**src/rtl/risc_pkg.sv**
```systemverilog
// Shared definitions for the writeback path of the core.
//   DATA_W     : register-file write data width
//   ADDR_W     : register-file address width
//   REG_ZERO   : architectural zero register index (writes to it are dropped)
//   wb_state_t : occupancy of the registered writeback output stage
package risc_pkg;

  localparam int DATA_W   = 32;
  localparam int ADDR_W   = 5;
  localparam int REG_ZERO = 0;

  typedef enum logic {
    EMPTY = 1'b0,
    FULL  = 1'b1
  } wb_state_t;

endpackage : risc_pkg

```
**src/rtl/rr_arb2.sv**
```systemverilog
// Two-input round-robin arbiter with a single last-grant flop.
//   clk     : rising-edge clock
//   rst     : asynchronous, active-high reset (last grant resets to 1 so
//             requester 0 wins the first tie)
//   valid   : request valid per requester
//   advance : a grant was consumed this cycle; remember it as last grant
//   grant   : combinational winner (0 or 1)
module rr_arb2 (
  input  logic       clk,
  input  logic       rst,
  input  logic [1:0] valid,
  input  logic       advance,
  output logic       grant
);

  logic last_grant_q;
  logic last_grant_d;

  // With no request the grant parks on the previous winner, so the data
  // mux does not toggle needlessly; on a tie the other requester wins.
  // NOTE: every signal assigned in always_comb gets a default first, so no path leaves it unassigned and no latch is inferred.
  always_comb begin
    grant = last_grant_q;
    unique case (valid)
      2'b01:   grant = 1'b0;
      2'b10:   grant = 1'b1;
      2'b11:   grant = ~last_grant_q;
      default: grant = last_grant_q;
    endcase
  end

  always_comb begin
    last_grant_d = last_grant_q;
    if (advance) last_grant_d = grant;
  end

  // NOTE: sequential state uses non-blocking assignments so every flop samples pre-edge values regardless of block order.
  always_ff @(posedge clk or posedge rst) begin
    if (rst) last_grant_q <= 1'b1;
    else     last_grant_q <= last_grant_d;
  end

endmodule : rr_arb2

```
**src/rtl/selector_2x1.sv**
```systemverilog
// Two-input data selector shared by the writeback path.
//   d0_i  : data presented when sel_i = 0
//   d1_i  : data presented when sel_i = 1
//   sel_i : select
//   y_o   : selected data
module selector_2x1 #(
  parameter int W = 32
) (
  input  logic [W-1:0] d0_i,
  input  logic [W-1:0] d1_i,
  input  logic         sel_i,
  output logic [W-1:0] y_o
);

  assign y_o = sel_i ? d1_i : d0_i;

endmodule : selector_2x1

```
**src/rtl/wb_port_arbiter.sv**
```systemverilog
// Shares the register-file write port between the ALU result (requester 0)
// and load data (requester 1). Round-robin grant, one registered output
// stage with valid/ready handshake, per-requester saturating grant counters.
//   clk, rst          : clock, asynchronous active-high reset
//   req_valid/ready   : per-requester handshake, bit i = requester i
//   req0_data/addr    : ALU writeback
//   req1_data/addr    : load writeback
//   mux_sel           : combinational grant, drives the data selector
//   wb_valid/ready    : registered write request to the register file
//   wb_data/addr      : registered write payload
//   cnt_clear         : synchronous clear of both grant counters
//   grant_cnt0/1      : saturating accepted-transfer counts
module wb_port_arbiter #(
  parameter int DATA_W         = risc_pkg::DATA_W,
  parameter int ADDR_W         = risc_pkg::ADDR_W,
  parameter int CNT_W          = 16,
  parameter bit DROP_ZERO_ADDR = 1'b1
) (
  input  logic              clk,
  input  logic              rst,
  input  logic [1:0]        req_valid,
  output logic [1:0]        req_ready,
  input  logic [DATA_W-1:0] req0_data,
  input  logic [ADDR_W-1:0] req0_addr,
  input  logic [DATA_W-1:0] req1_data,
  input  logic [ADDR_W-1:0] req1_addr,
  output logic              mux_sel,
  output logic              wb_valid,
  input  logic              wb_ready,
  output logic [DATA_W-1:0] wb_data,
  output logic [ADDR_W-1:0] wb_addr,
  input  logic              cnt_clear,
  output logic [CNT_W-1:0]  grant_cnt0,
  output logic [CNT_W-1:0]  grant_cnt1
);

  import risc_pkg::wb_state_t;
  import risc_pkg::EMPTY;
  import risc_pkg::FULL;
  import risc_pkg::REG_ZERO;

  wb_state_t         state_q, state_d;
  logic [DATA_W-1:0] wb_data_q, wb_data_d;
  logic [ADDR_W-1:0] wb_addr_q, wb_addr_d;
  logic [CNT_W-1:0]  cnt0_q, cnt0_d;
  logic [CNT_W-1:0]  cnt1_q, cnt1_d;

  logic              grant;
  logic              load_en;
  logic              accept;
  logic              drop;
  logic              load;
  logic [DATA_W-1:0] sel_data;
  logic [ADDR_W-1:0] sel_addr;

  rr_arb2 u_arb (
    .clk     (clk),
    .rst     (rst),
    .valid   (req_valid),
    .advance (accept),
    .grant   (grant)
  );

  selector_2x1 #(.W(DATA_W)) u_data_sel (
    .d0_i  (req0_data),
    .d1_i  (req1_data),
    .sel_i (grant),
    .y_o   (sel_data)
  );

  assign sel_addr = grant ? req1_addr : req0_addr;
  assign mux_sel  = grant;

  // The stage can take a new entry when empty or when its entry leaves now.
  assign load_en   = (state_q == EMPTY) | wb_ready;
  assign req_ready = {load_en & req_valid[1] & grant,
                      load_en & req_valid[0] & ~grant};
  assign accept    = |req_ready;

  // A zero-register write is still handshaken and counted, it just never
  // reaches the register file.
  assign drop = DROP_ZERO_ADDR && (sel_addr == ADDR_W'(REG_ZERO));
  assign load = accept & ~drop;

  always_comb begin
    state_d = state_q;
    unique case (state_q)
      EMPTY: if (load) state_d = FULL;
      FULL:  if (wb_ready && !load) state_d = EMPTY;
      default: state_d = EMPTY;
    endcase
  end

  // Payload only changes on a real load, so it stays stable while stalled
  // and keeps the last delivered value across a dropped write.
  always_comb begin
    wb_data_d = wb_data_q;
    wb_addr_d = wb_addr_q;
    if (load) begin
      wb_data_d = sel_data;
      wb_addr_d = sel_addr;
    end
  end

  always_comb begin
    cnt0_d = cnt0_q;
    cnt1_d = cnt1_q;
    if (cnt_clear) begin
      cnt0_d = '0;
      cnt1_d = '0;
    end else if (accept) begin
      if (!grant && cnt0_q != '1) cnt0_d = cnt0_q + CNT_W'(1);
      if ( grant && cnt1_q != '1) cnt1_d = cnt1_q + CNT_W'(1);
    end
  end

  always_ff @(posedge clk or posedge rst) begin
    if (rst) begin
      state_q   <= EMPTY;
      wb_data_q <= '0;
      wb_addr_q <= '0;
      cnt0_q    <= '0;
      cnt1_q    <= '0;
    end else begin
      state_q   <= state_d;
      wb_data_q <= wb_data_d;
      wb_addr_q <= wb_addr_d;
      cnt0_q    <= cnt0_d;
      cnt1_q    <= cnt1_d;
    end
  end

  assign wb_valid   = (state_q == FULL);
  assign wb_data    = wb_data_q;
  assign wb_addr    = wb_addr_q;
  assign grant_cnt0 = cnt0_q;
  assign grant_cnt1 = cnt1_q;

endmodule : wb_port_arbiter

```
**config.mk**
```make
export PLATFORM = ihp-sg13g2
export DESIGN_NAME = wb_port_arbiter
export DESIGN_NICKNAME = d
export VERILOG_FILES = /design/src/rtl/risc_pkg.sv /design/src/rtl/rr_arb2.sv /design/src/rtl/selector_2x1.sv /design/src/rtl/wb_port_arbiter.sv
export SDC_FILE = /design/constraint.sdc
export NUM_CORES = 1
export LEC_CHECK = 0
export BUFFER_PORTS_ARGS = -buffer_cell sg13g2_buf_2
export CORE_MARGIN = 25
export CORE_UTILIZATION = 54
export DETAILED_ROUTE_END_ITERATION = 8
export GPL_ROUTABILITY_DRIVEN = 0
export PLACE_DENSITY = 0.87
export SYNTH_ARGS = -nofsm -noshare
export SYNTH_HDL_FRONTEND = slang
export SYNTH_SLANG_ARGS = --single-unit
```
**constraint.sdc**
```tcl
create_clock -name clk -period 4 [get_ports clk]
set_input_delay 0.4 -clock clk [delete_from_list [all_inputs] [get_ports clk]]
set_output_delay 0.4 -clock clk [all_outputs]
set_load 0.02 [all_outputs]
```
==> results of run 1 <==
## flip-flops by register name (all words and copies together) (netlist names)
name / count
u_arb.last_grant_q: 1
wb_valid: 1
grant_cnt0: 16
wb_data: 32
wb_addr: 5
grant_cnt1: 16
## routing by layer
metal,track usage [%],vias to the layer above,routed length [um]
Metal1,-,1595,-
Metal2,23.4,1456,9410
Metal3,11.0,57,6200
Metal4,0,0,239
Metal5,0,-,0
## through the flow
step	setup slack [ns]	cells
detailed placement	1.72	491
global route	1.88	517
global placement	1.85	491
CTS	2.03	517
finish	2.04	517
floorplan	2.15	328
## Yosys cell counts, drive strengths merged
library cell   n
a21o           1
nor2          21
and3           3
nor4           9
and2          14
nor2b          9
or2            3
a21oi         15
inv           11
o21ai         13
nand3b         1
nand2b         3
buf           15
xor2           7
xnor2         10
nand3          9
dfrbpq        71
or3            2
a221oi         1
mux2          75
and4           6
nand4         12
nand2         11
nor3           6
## worst max-delay path, cell delays in order (launching register included)
cell and delay, ns:
dfrbpq_1 0.20, mux2_1 0.26, buf_1 0.22, nor2b_1 0.07, a221oi_1 0.29, buf_1 0.23, buf_1 0.18, buf_1 0.20
mux2_1 0.19
## power by group
part           internal [uW]  total, uW  switching (uW)
clock network            308        507             199
registers               1080       1120            37.2
logic                    182        362             181
## cell usage in the layout (no fill, tap or decap), drive strengths merged, types with 7 or more instances in the layout
cell and n:
a21oi 15, and2 14, buf 195, dfrbpq 71
inv 20, mux2 75, nand2 11, nand3 9
nand4 12, nor2 21, nor2b 9, nor4 9
o21ai 13, xnor2 10, xor2 7
## path summary, 6_finish.rpt
check                      slack (ns)  cells after the start                         end
max                              2.04                      8     wb_data[12]$_DFFE_PP0P_
min                              0.22                      2  grant_cnt1[13]$_DFFE_PP0P_
max reg2reg                      2.04                      8     wb_data[12]$_DFFE_PP0P_
min reg2reg                      0.30                      2      wb_addr[2]$_DFFE_PP0P_
max in group asynchronous        2.64                      6     wb_data[21]$_DFFE_PP0P_
min in group asynchronous        0.35                      2  grant_cnt1[13]$_DFFE_PP0P_
## area by class of cell
cell class / instances / area (um^2) / share of cell area, %
multi-input cells: 231 / 2920 / 34.5
repair buffers: 178 / 1570 / 18.5
clock inverters: 9 / 49.0 / 0.578
inverters: 11 / 59.9 / 0.707
clock buffers: 17 / 392 / 4.63
flip-flops and latches: 71 / 3480 / 41.1
## cell families (layout without fill, tap and decap cells)
| kind of cell | after synthesis | in the layout |
|---|---|---|
| and+or+nand+nor | 109 | 109 |
| AOI/OAI and AO/OA | 30 | 30 |
| xor gates and xnor gates | 17 | 17 |
| DFF | 71 | 71 |
| buffers and inverters | 26 | 215 |
| muxes | 75 | 75 |
==> metrics.md, run 1 <==
| Metric | Value |
|---|---|
| Vias in the first global route | `roughly 3100` |
| CTS Hold Buffers Added | `0` |
| Layout fillers | `480` |
| H-tree levels | `4` |
| Area Growth Syn to Fin | `27.7%` |
| XOR/XNOR Fraction of Synth Area | `3.72%` |
| CTS Root Buffer Type | `buf_4` |
| Final core utilization | `72.8%` |
| Final Cycle Share | `49.1%` |
| Largest net degree at the start of global routing | `17` |
| Hold Violations, Final | `0` |
| Largest family of logic cells by synthesized area | `multiplexers` |
| Largest cells by area after synthesis | `dfrbpq_1, mux2_1, nor2_1` |
| Post CTS Setup Buffer Count | `0` |
| Final setup TNS | `0 ns` |
| Max-fanout violation count | `1` |
| Cell taking the most area after synthesis | `dfrbpq_1` |
| Die width | `~160 um` |
| Drt drc | `0` |
| Max Cap Viol | `0` |
| Hold path start | `cnt_clear` |
| Ant. Diodes | `0` |
| Worst-margin pin slew | `0.412 ns` |
| Slew margin rel. | `83.6%` |
| Pins over their slew limit | `0` |
| Initial core utilization | `57.0%` |
| DR pass1 iterations | `4` |
| IO Count | `153` |
| Final Skew | `0.00459 ns` |
| Clk slew on worst S/H paths | `approximately 0.030 ns` |
| Crit end category | `flip-flop` |
| Post-synthesis instance total | `328` |
| PD cells | `235 nW/um^2` |
| Leakage | `~0.27 uW` |
| Failing checks | `fanout limit` |
| Syn nets | `408` |
| Die height | `between 150 and 200 um` |
| Max clock buf depth | `2` |
| Tap Cells | `0` |
| Yosys warns | `1` |
| Power Total | `1990 uW` |
| Mapped Avg Cell Area | `a little over 20 um^2` |
| Core Region | `11600 um^2` |
| Critical path required time | `between 4 and 5 ns` |
| Compound-Gate Fraction of Synth Area | `4.24%` |
| Outcome | `complete, but fails checks` |
| CTS sink count | `71` |
| GRT Residual Overflow | `0` |
| Area after DPL | `8030 um^2` |
| Via count | `3108` |
| Max VDD drop | `2840 uV` |
| Post-route ant nets | `0` |
| Synth top area share | `52.4%` |
| CTS tree | `done` |
| Crit Path Class | `flip-flop to flip-flop` |
| WP data arrival | `2.18 ns` |
| Final net count | `a little under 600` |
| CTS Buf Count | `17` |
| Mux cell area share after synthesis | `20.5%` |
| RSZ-0062 raised after global routing | `no` |
| Layout cell share with drive strength beyond 1 | `33.1%` |
| Post-CTS Resized | `0` |
| Number of placement rows | `28` |
| CP startpoint kind | `flip-flop` |
| Worst R2R Start | `u_arb.last_grant_q$_DFFE_PP1P_` |
| Sequential area share after synthesis | `52.4%` |
| DR WL/cell | `30.7 um` |
| Design area | `around 8500 um^2` |
| Minimum clock period | `roughly 2.0 ns` |
| Initial antenna violation count | `0` |
| Final wirelength | `15800 um` |
| Synth cell types | `29` |
| Setup-failing EPs final | `0` |
| Die area | `around 26000 um^2` |
| Clk Latency, worst-skew pair | `between 0.3 and 0.4 ns` |
| Hold WS | `0.225 ns` |
| First-pass GRT wire length | `23300 um` |
| FF+latch count, synth | `71` |
| Initial DRC count | `238` |
| Vias/cell | `~6.0` |
| Fmax | `0.510 GHz` |
| Overall global routing resource usage | `8.23%` |
| Area fraction in and, or, nand and nor cells after synthesis | `15.6%` |
| CP Max Fanout | `8` |
| Mapped Area | `roughly 6600 um^2` |
| Worst Hold Class | `input port to flip-flop` |
| Crit. Startpoint | `u_arb.last_grant_q$_DFFE_PP1P_` |
| DP Wirelength | `13300 um` |
| PortBufs | `152` |
Power figures use the tool's default switching activity.
==> run 2, diff against run 1 <==
--- a/config.mk
+++ b/config.mk
@@ -7,10 +7,10 @@
 export LEC_CHECK = 0
 export BUFFER_PORTS_ARGS = -buffer_cell sg13g2_buf_2
 export CORE_MARGIN = 25
-export CORE_UTILIZATION = 54
+export CORE_UTILIZATION = 51
 export DETAILED_ROUTE_END_ITERATION = 8
 export GPL_ROUTABILITY_DRIVEN = 0
-export PLACE_DENSITY = 0.87
+export PLACE_DENSITY = 0.83
 export SYNTH_ARGS = -nofsm -noshare
 export SYNTH_HDL_FRONTEND = slang
 export SYNTH_SLANG_ARGS = --single-unit
==> constraint.sdc (replaced) <==
create_clock -name clk -period 2.1 [get_ports clk]
set_input_delay 0.21 -clock clk [delete_from_list [all_inputs] [get_ports clk]]
set_output_delay 0.21 -clock clk [all_outputs]
set_load 0.02 [all_outputs]
==> run 2 against run 1 <==
The flow still finishes with violations (fanout limit). Flip-flop and latch count unchanged. Clock power rose by 87%. First-iteration DRC count fell by 53%. Combinational power grew 89%. Sequential share of layout area is 0.097 points lower. Worst hold slack lost 0.18 ns. Cell area rose by 0.24%. Non-clock buffer count is 1 higher. Via count is 3.7% lower. Critical path depth shrank 3. Critical path type is now flip-flop to output port. Critical endpoint is now mux_sel. Highest routed layer unchanged.
==> metrics.md, run 2 (synthesis results as in run 1) <==
| Metric | Value |
|---|---|
| Final cell count without fillers | `518 (+0.19%)` |
| Slowest cell on the critical path | `buf_1` |
| Final core utilization | `68.4% (-4.4 points)` |
| Top sig layer | `Metal4` |
| DR WL/cell | `29.9 um (-2.4%)` |
| DR pass1 iterations | `4 (unchanged)` |
| Commonest non-fill, non-tap cell in the layout | `buf_2` |
| Leakage | `0.303 uW (+14%)` |
| WP data arrival | `1.48 ns (-0.70 ns)` |
| Clk slew on worst S/H paths | `0.03 ns (about the same)` |
| Outcome | `complete, but fails checks` |
| CTS tree | `done` |
| Critical path required time | `1.89 ns (-2.33 ns)` |
| Via count | `2994 (-3.7%)` |
| Metal4 Wirelength | `154 um (-36%)` |
| Ant. Diodes | `0 (unchanged)` |
| Post-Place Cells | `492 (+0.20%)` |
| Die height | `164 um (+2.0%)` |
| Pins over their slew limit | `0 (unchanged)` |
| CTS Buf Count | `17 (unchanged)` |
| Post-CTS Resized | `0 (unchanged)` |
| Metal3 WL | `7040 um (+14%)` |
| Max VDD drop | `7380 uV (+160%)` |
| Logic pwr share | `18.2% (about the same)` |
| CTS Hold Buffers Added | `0 (unchanged)` |
| Initial core utilization | `53.4% (-3.6 points)` |
| Failing checks | `fanout limit` |
| Fmax | `0.591 GHz` |
| H-tree levels | `4 (unchanged)` |
| Post-route setup slack | `0.407 ns (-1.63 ns)` |
| Post-route ant nets | `0 (unchanged)` |
| Post CTS Setup Buffer Count | `0 (unchanged)` |
| Power Total | `3770 uW (+89%)` |
| Clock power share | `25.2% (-0.3 points)` |
| Core Region | `12400 um^2 (+6.7%)` |
| Switching Share | `20.5% (-0.48 points)` |
| Final wirelength | `15500 um (-2.2%)` |
| Layout fillers | `586 (+22%)` |
| Overall global routing resource usage | `7.71% (-0.53 points)` |
| Worst-margin pin slew | `0.497 ns (+0.0851 ns)` |
| Final Skew | `0.00303 ns (-0.00157 ns)` |
| Setup-failing EPs final | `0 (unchanged)` |
| Largest register FFs | `32 (unchanged)` |
| Max-fanout violation count | `1 (unchanged)` |
| Clk Latency, worst-skew pair | `0.32 ns (-0.02 ns)` |
| Area Growth Syn to Fin | `28.0%` |
| IO Count | `153 (unchanged)` |
| Largest net degree at the start of global routing | `17 (unchanged)` |
| PD cells | `444 nW/um^2 (+89%)` |
| Die width | `164 um (+2.0%)` |
| Initial antenna violation count | `0 (unchanged)` |
| RSZ-0062 raised after global routing | `no` |
| CTS sink count | `71 (unchanged)` |
| Die area | `26900 um^2 (+4.0%)` |
| Crit Path Class | `flip-flop to output port` |
| DP Wirelength | `12800 um (-3.5%)` |
| Final setup TNS | `0 ns (unchanged)` |
| GRT Residual Overflow | `0 (unchanged)` |
| Vias in the first global route | `3181 (+3.0%)` |
| PortBufs | `152 (unchanged)` |
| Most frequent cells in the layout | `buf_2, mux2_1, dfrbpq_1, buf_1, nor2_1` |
| Worst-path cell chain | `mux2_1 -> buf_1 -> buf_1 -> buf_1 -> buf_2` |
| Initial DRC count | `112 (-53%)` |
| P_int | `3000 uW (+91%)` |
| Final net count | `591 (+0.17%)` |
| Number of placement rows | `29 (+3.6%)` |
| Switching pwr | `771 uW (+85%)` |
| CP max stage delay | `0.23 ns (-0.06 ns)` |
| Minimum clock period | `1.69 ns` |
| Final Cycle Share | `80.6%` |
| CTS Root Buffer Type | `buf_4` |
| Worst Hold Class | `input port to flip-flop` |
| Slew margin rel. | `80.2% (-3.4 points)` |
| Vias/cell | `5.78 (-3.9%)` |
| CP startpoint kind | `flip-flop` |
| Pre-CTS setup slack | `0.519 ns (-1.20 ns)` |
| Layout cell share with drive strength beyond 1 | `33.8% (+0.71 points)` |
| Power share of the sequential group | `56.6% (+0.3 points)` |
| Crit path top cell by count | `buf_1` |
| Drt drc | `0 (unchanged)` |
| Hold Violations, Final | `0 (unchanged)` |
| Max clock buf depth | `2 (unchanged)` |
| CP Max Fanout | `8 (unchanged)` |
| Crit end category | `output port` |
| Tap Cells | `0 (unchanged)` |
| Max Cap Viol | `0 (unchanged)` |
| First-pass GRT wire length | `22600 um (-2.9%)` |
| Routed Metal2 length | `8300 um (-12%)` |
-- run 2: cell types whose count changed in the layout (fill, tap and decap cells not counted) --
cell | before | now
buf_4 | 1 | 2
buf_1 | 26 | 23
buf_2 | 152 | 155
-- run 2: final timing paths --
| kind | slack (ns) | from | endpoint | depth (start not counted) |
|---|---|---|---|---|
| worst min-delay path | 0.05 | cnt_clear | grant_cnt1[14]$_DFFE_PP0P_ | 2 |
| max in group asynchronous | 1.25 | rst | wb_data[17]$_DFFE_PP0P_ | 5 |
| worst min register to register | 0.31 | grant_cnt0[15]$_DFFE_PP0P_ | grant_cnt0[15]$_DFFE_PP0P_ | 2 |
| min in group asynchronous | 0.21 | rst | wb_data[5]$_DFFE_PP0P_ | 2 |
| worst max register to register | 0.57 | u_arb.last_grant_q$_DFFE_PP1P_ | wb_data[14]$_DFFE_PP0P_ | 5 |
| worst max-delay path | 0.41 | u_arb.last_grant_q$_DFFE_PP1P_ | mux_sel | 5 |
-- run 2: final cells by class --
| cell class | instances | area, um^2 | share of cell area (%) |
|---|---|---|---|
| flip-flops and latches | 71 | 3480 | 41.0 |
| multi-input cells | 231 | 2920 | 34.4 |
| repair buffers | 179 | 1590 | 18.7 |
| clock buffers | 17 | 392 | 4.62 |
| inverters | 11 | 59.9 | 0.705 |
| clock inverters | 9 | 49.0 | 0.577 |
-- run 2: power groups by stage --
| stage | registers [uW] | clock network (uW) | logic, uW |
|---|---|---|---|
| floorplan | 2240 | 0 | 322 |
| global placement | 2150 | 0 | 671 |
| detailed placement | 2150 | 0 | 693 |
| CTS | 2140 | 962 | 690 |
| global route | 2150 | 1020 | 734 |
| finish | 2130 | 949 | 685 |
-- run 2: metal layers --
metal   vias to the layer above  track usage [%]
Metal3                       44             12.6
Metal1                     1596                -
Metal4                        0                0
Metal5                        -                0
Metal2                     1354             18.9
-- run 2: critical path, delay by kind of cell, from the launching register on --
family                 cells  cell delay (ns)
muxes                      1             0.18
buffers and inverters      4             0.77
DFF                        1             0.21
-- run 2: through the flow --
step / instance area (um^2) / hold WS, ns
2_1_floorplan: 6630 / 0.296
3_3_place_gp: 8050 / 0.295
3_5_place_dp: 8050 / 0.301
4_1_cts: 8490 / 0.0339
5_1_grt: 8490 / 0.0316
6_report: 8490 / 0.0466
==> run 3, diff against run 2 <==
--- a/config.mk
+++ b/config.mk
@@ -7,10 +7,10 @@
 export LEC_CHECK = 0
 export BUFFER_PORTS_ARGS = -buffer_cell sg13g2_buf_2
 export CORE_MARGIN = 25
-export CORE_UTILIZATION = 51
+export CORE_UTILIZATION = 46
 export DETAILED_ROUTE_END_ITERATION = 8
 export GPL_ROUTABILITY_DRIVEN = 0
-export PLACE_DENSITY = 0.83
+export PLACE_DENSITY = 0.79
 export SYNTH_ARGS = -nofsm -noshare
 export SYNTH_HDL_FRONTEND = slang
 export SYNTH_SLANG_ARGS = --single-unit
==> constraint.sdc (replaced) <==
create_clock -name clk -period 1.4 [get_ports clk]
set_input_delay 0.14 -clock clk [delete_from_list [all_inputs] [get_ports clk]]
set_output_delay 0.14 -clock clk [all_outputs]
set_load 0.02 [all_outputs]
==> run 3 against run 2 <==
The flow still finishes with violations (fanout limit). Count of clock-buffer cells in the layout stayed put. Via count increased by 0.17%. Flip-flop and latch count unchanged. Cell area up 2.6%. First-iteration DRC count is 27% higher. Combinational power rose by 58%. Clock skew increased by 0.0016 ns. Worst hold slack worse by 0.020 ns. Die area rose by 7.5%. Critical path type unchanged. Largest cell class unchanged.
==> metrics.md, run 3 (synthesis results as in run 1) <==
| Metric | Value |
|---|---|
| Initial antenna violation count | `0 (unchanged)` |
| CTS Buf Count | `17 (unchanged)` |
| Slew margin rel. | `89.5% (+9.3 points)` |
| WP data arrival | `1.15 ns (-0.33 ns)` |
| CTS Root Buffer Type | `buf_4` |
| Die area | `28900 um^2 (+7.5%)` |
| CTS sink count | `71 (unchanged)` |
| Vias in the first global route | `3213 (+1.0%)` |
| Critical path required time | `1.26 ns (-0.63 ns)` |
| Initial core utilization | `47.4% (-6.1 points)` |
| Worst path top cell family by delay | `buffers and inverters` |
| PortBufs | `152 (unchanged)` |
| Commonest non-fill, non-tap cell in the layout | `buf_2` |
| Outcome | `complete, but fails checks` |
| Final Skew | `0.00462 ns (+0.00159 ns)` |
| Clk Latency, worst-skew pair | `0.34 ns (+0.02 ns)` |
| DR pass1 iterations | `4 (unchanged)` |
| Tap Cells | `0 (unchanged)` |
| DR WL/cell | `29.4 um (-1.6%)` |
| Max-fanout violation count | `1 (unchanged)` |
| Pins over their slew limit | `0 (unchanged)` |
| First-pass GRT wire length | `22800 um (+0.99%)` |
| CTS tree | `done` |
| Post-route ant nets | `0 (unchanged)` |
| Largest net degree at the start of global routing | `17 (unchanged)` |
| PD cells | `656 nW/um^2 (+48%)` |
| Max clock buf depth | `2 (unchanged)` |
| Layout fillers | `700 (+19%)` |
| Cell depth of the worst setup path | `5 (unchanged)` |
| Fmax | `0.776 GHz` |
| Die width | `170 um (+3.7%)` |
| Hold-critical path depth | `3 (+1)` |
| DP Wirelength | `12800 um (-0.60%)` |
| Hold Violations, Final | `0 (unchanged)` |
| Final setup TNS | `0 ns (unchanged)` |
| Initial DRC count | `142 (+27%)` |
| Max VDD drop | `10700 uV (+45%)` |
| Core Region | `14000 um^2 (+13%)` |
| Max Cap Viol | `0 (unchanged)` |
| Minimum clock period | `around 1.3 ns` |
| Worst-margin pin slew | `0.263 ns (-0.234 ns)` |
| Failing checks | `fanout limit` |
| Drt drc | `0 (unchanged)` |
| IO Count | `153 (unchanged)` |
| Die height | `170 um (+3.7%)` |
| Vias/cell | `5.67 (-1.9%)` |
| Overall global routing resource usage | `7.32% (-0.39 points)` |
| Final Cycle Share | `92.1%` |
| Largest register FFs | `32 (unchanged)` |
| GRT Residual Overflow | `0 (unchanged)` |
| Buf+Inv Stages, Crit Path | `4 (unchanged)` |
| Most frequent cells in the layout | `buf_2, mux2_1, dfrbpq_1, buf_8, buf_1` |
| RSZ-0062 raised after global routing | `no` |
| CP startpoint kind | `flip-flop` |
| CP Max Fanout | `8 (unchanged)` |
| Layout cell share with drive strength beyond 1 | `35.9% (+2.1 points)` |
| Final wirelength | `15600 um (+0.48%)` |
| H-tree levels | `4 (unchanged)` |
| Ant. Diodes | `0 (unchanged)` |
| Setup-failing EPs final | `0 (unchanged)` |
| FF/Latch Area | `3480 um^2 (about the same)` |
| Final core utilization | `62.2% (-6.2 points)` |
| Area Growth Syn to Fin | `31.3%` |
| Crit Path Class | `flip-flop to output port` |
| Leakage | `0.395 uW (+30%)` |
| Final net count | `602 (+1.9%)` |
| Number of placement rows | `31 (+6.9%)` |
| Slowest cell on the critical path | `dfrbpq_2` |
| Worst-path cell chain | `mux2_2 -> buf_4 -> buf_4 -> buf_2 -> buf_2` |
| CP max stage delay | `0.20 ns (-0.03 ns)` |
| Via count | `2999 (+0.17%)` |
| Crit end category | `output port` |
| Clk slew on worst S/H paths | `0.03 ns (about the same)` |
| Worst Hold Class | `input port to flip-flop` |
| Multi-input logic area | `2930 um^2 (+0.31%)` |
| Cells on worst reg2reg path | `5 (unchanged)` |
-- run 3: stage by stage --
stage	std cells	setup slack, ns	instance area, um^2	power, uW	hold slack (ns)
after floorplan	328	0.209	6640	3840	0.259
after global placement	500	0.117	8210	4280	0.284
after detailed placement	501	0.0622	8220	4300	0.291
after CTS	528	0.0129	8690	5740	0.0135
after global routing	529	0.00474	8710	5940	0.00718
final	529	0.111	8710	5710	0.0269
-- run 3: cell type report --
cell class,instances,area share (%)
Timing Repair Buffer,190,20.6
Sequential cell,71,40.0
Multi-Input combinational cell,231,33.7
Clock buffer,17,4.50
Inverter,11,0.708
Clock inverter,9,0.562
-- run 3: timing repair --
item | in CTS | in global routing
resized for setup | 2 | 4
hold buffers | 1 | 0
pin swaps | 0 | 1
setup buffers | 0 | 1
endpoints found under the setup margin | 1 | 8
hold endpoints to repair | 5 | 0
-- run 3: final timing paths --
path | start | end | slack, ns
setup reg to reg | grant_cnt0[7]$_DFFE_PP0P_ | grant_cnt0[2]$_DFFE_PP0P_ | 0.14
max in group asynchronous | rst | wb_data[9]$_DFFE_PP0P_ | 0.94
min in group asynchronous | rst | wb_data[27]$_DFFE_PP0P_ | 0.08
setup / recovery | u_arb.last_grant_q$_DFFE_PP1P_ | mux_sel | 0.11
hold / removal | req_valid[0] | u_arb.last_grant_q$_DFFE_PP1P_ | 0.03
hold reg to reg | wb_addr[2]$_DFFE_PP0P_ | wb_addr[2]$_DFFE_PP0P_ | 0.29
-- run 3: tightest hold or removal path, stage by stage --
cell,delay (ns)
buf_2,0.08
a21oi_1,0.07
nor2b_1,0.03
-- run 3: metal layers --
metal   global-route usage [%]  routed length, um  vias up
Metal5                       0                  0        -
Metal4                       0                122        0
Metal3                    12.8               7660       41
Metal2                    16.9               7790     1338
Metal1                       -                  -     1620
-- run 3: where the power goes --
part | switching (uW) | internal, uW
clock network | 549 | 880
logic | 518 | 565
registers | 104 | 3090
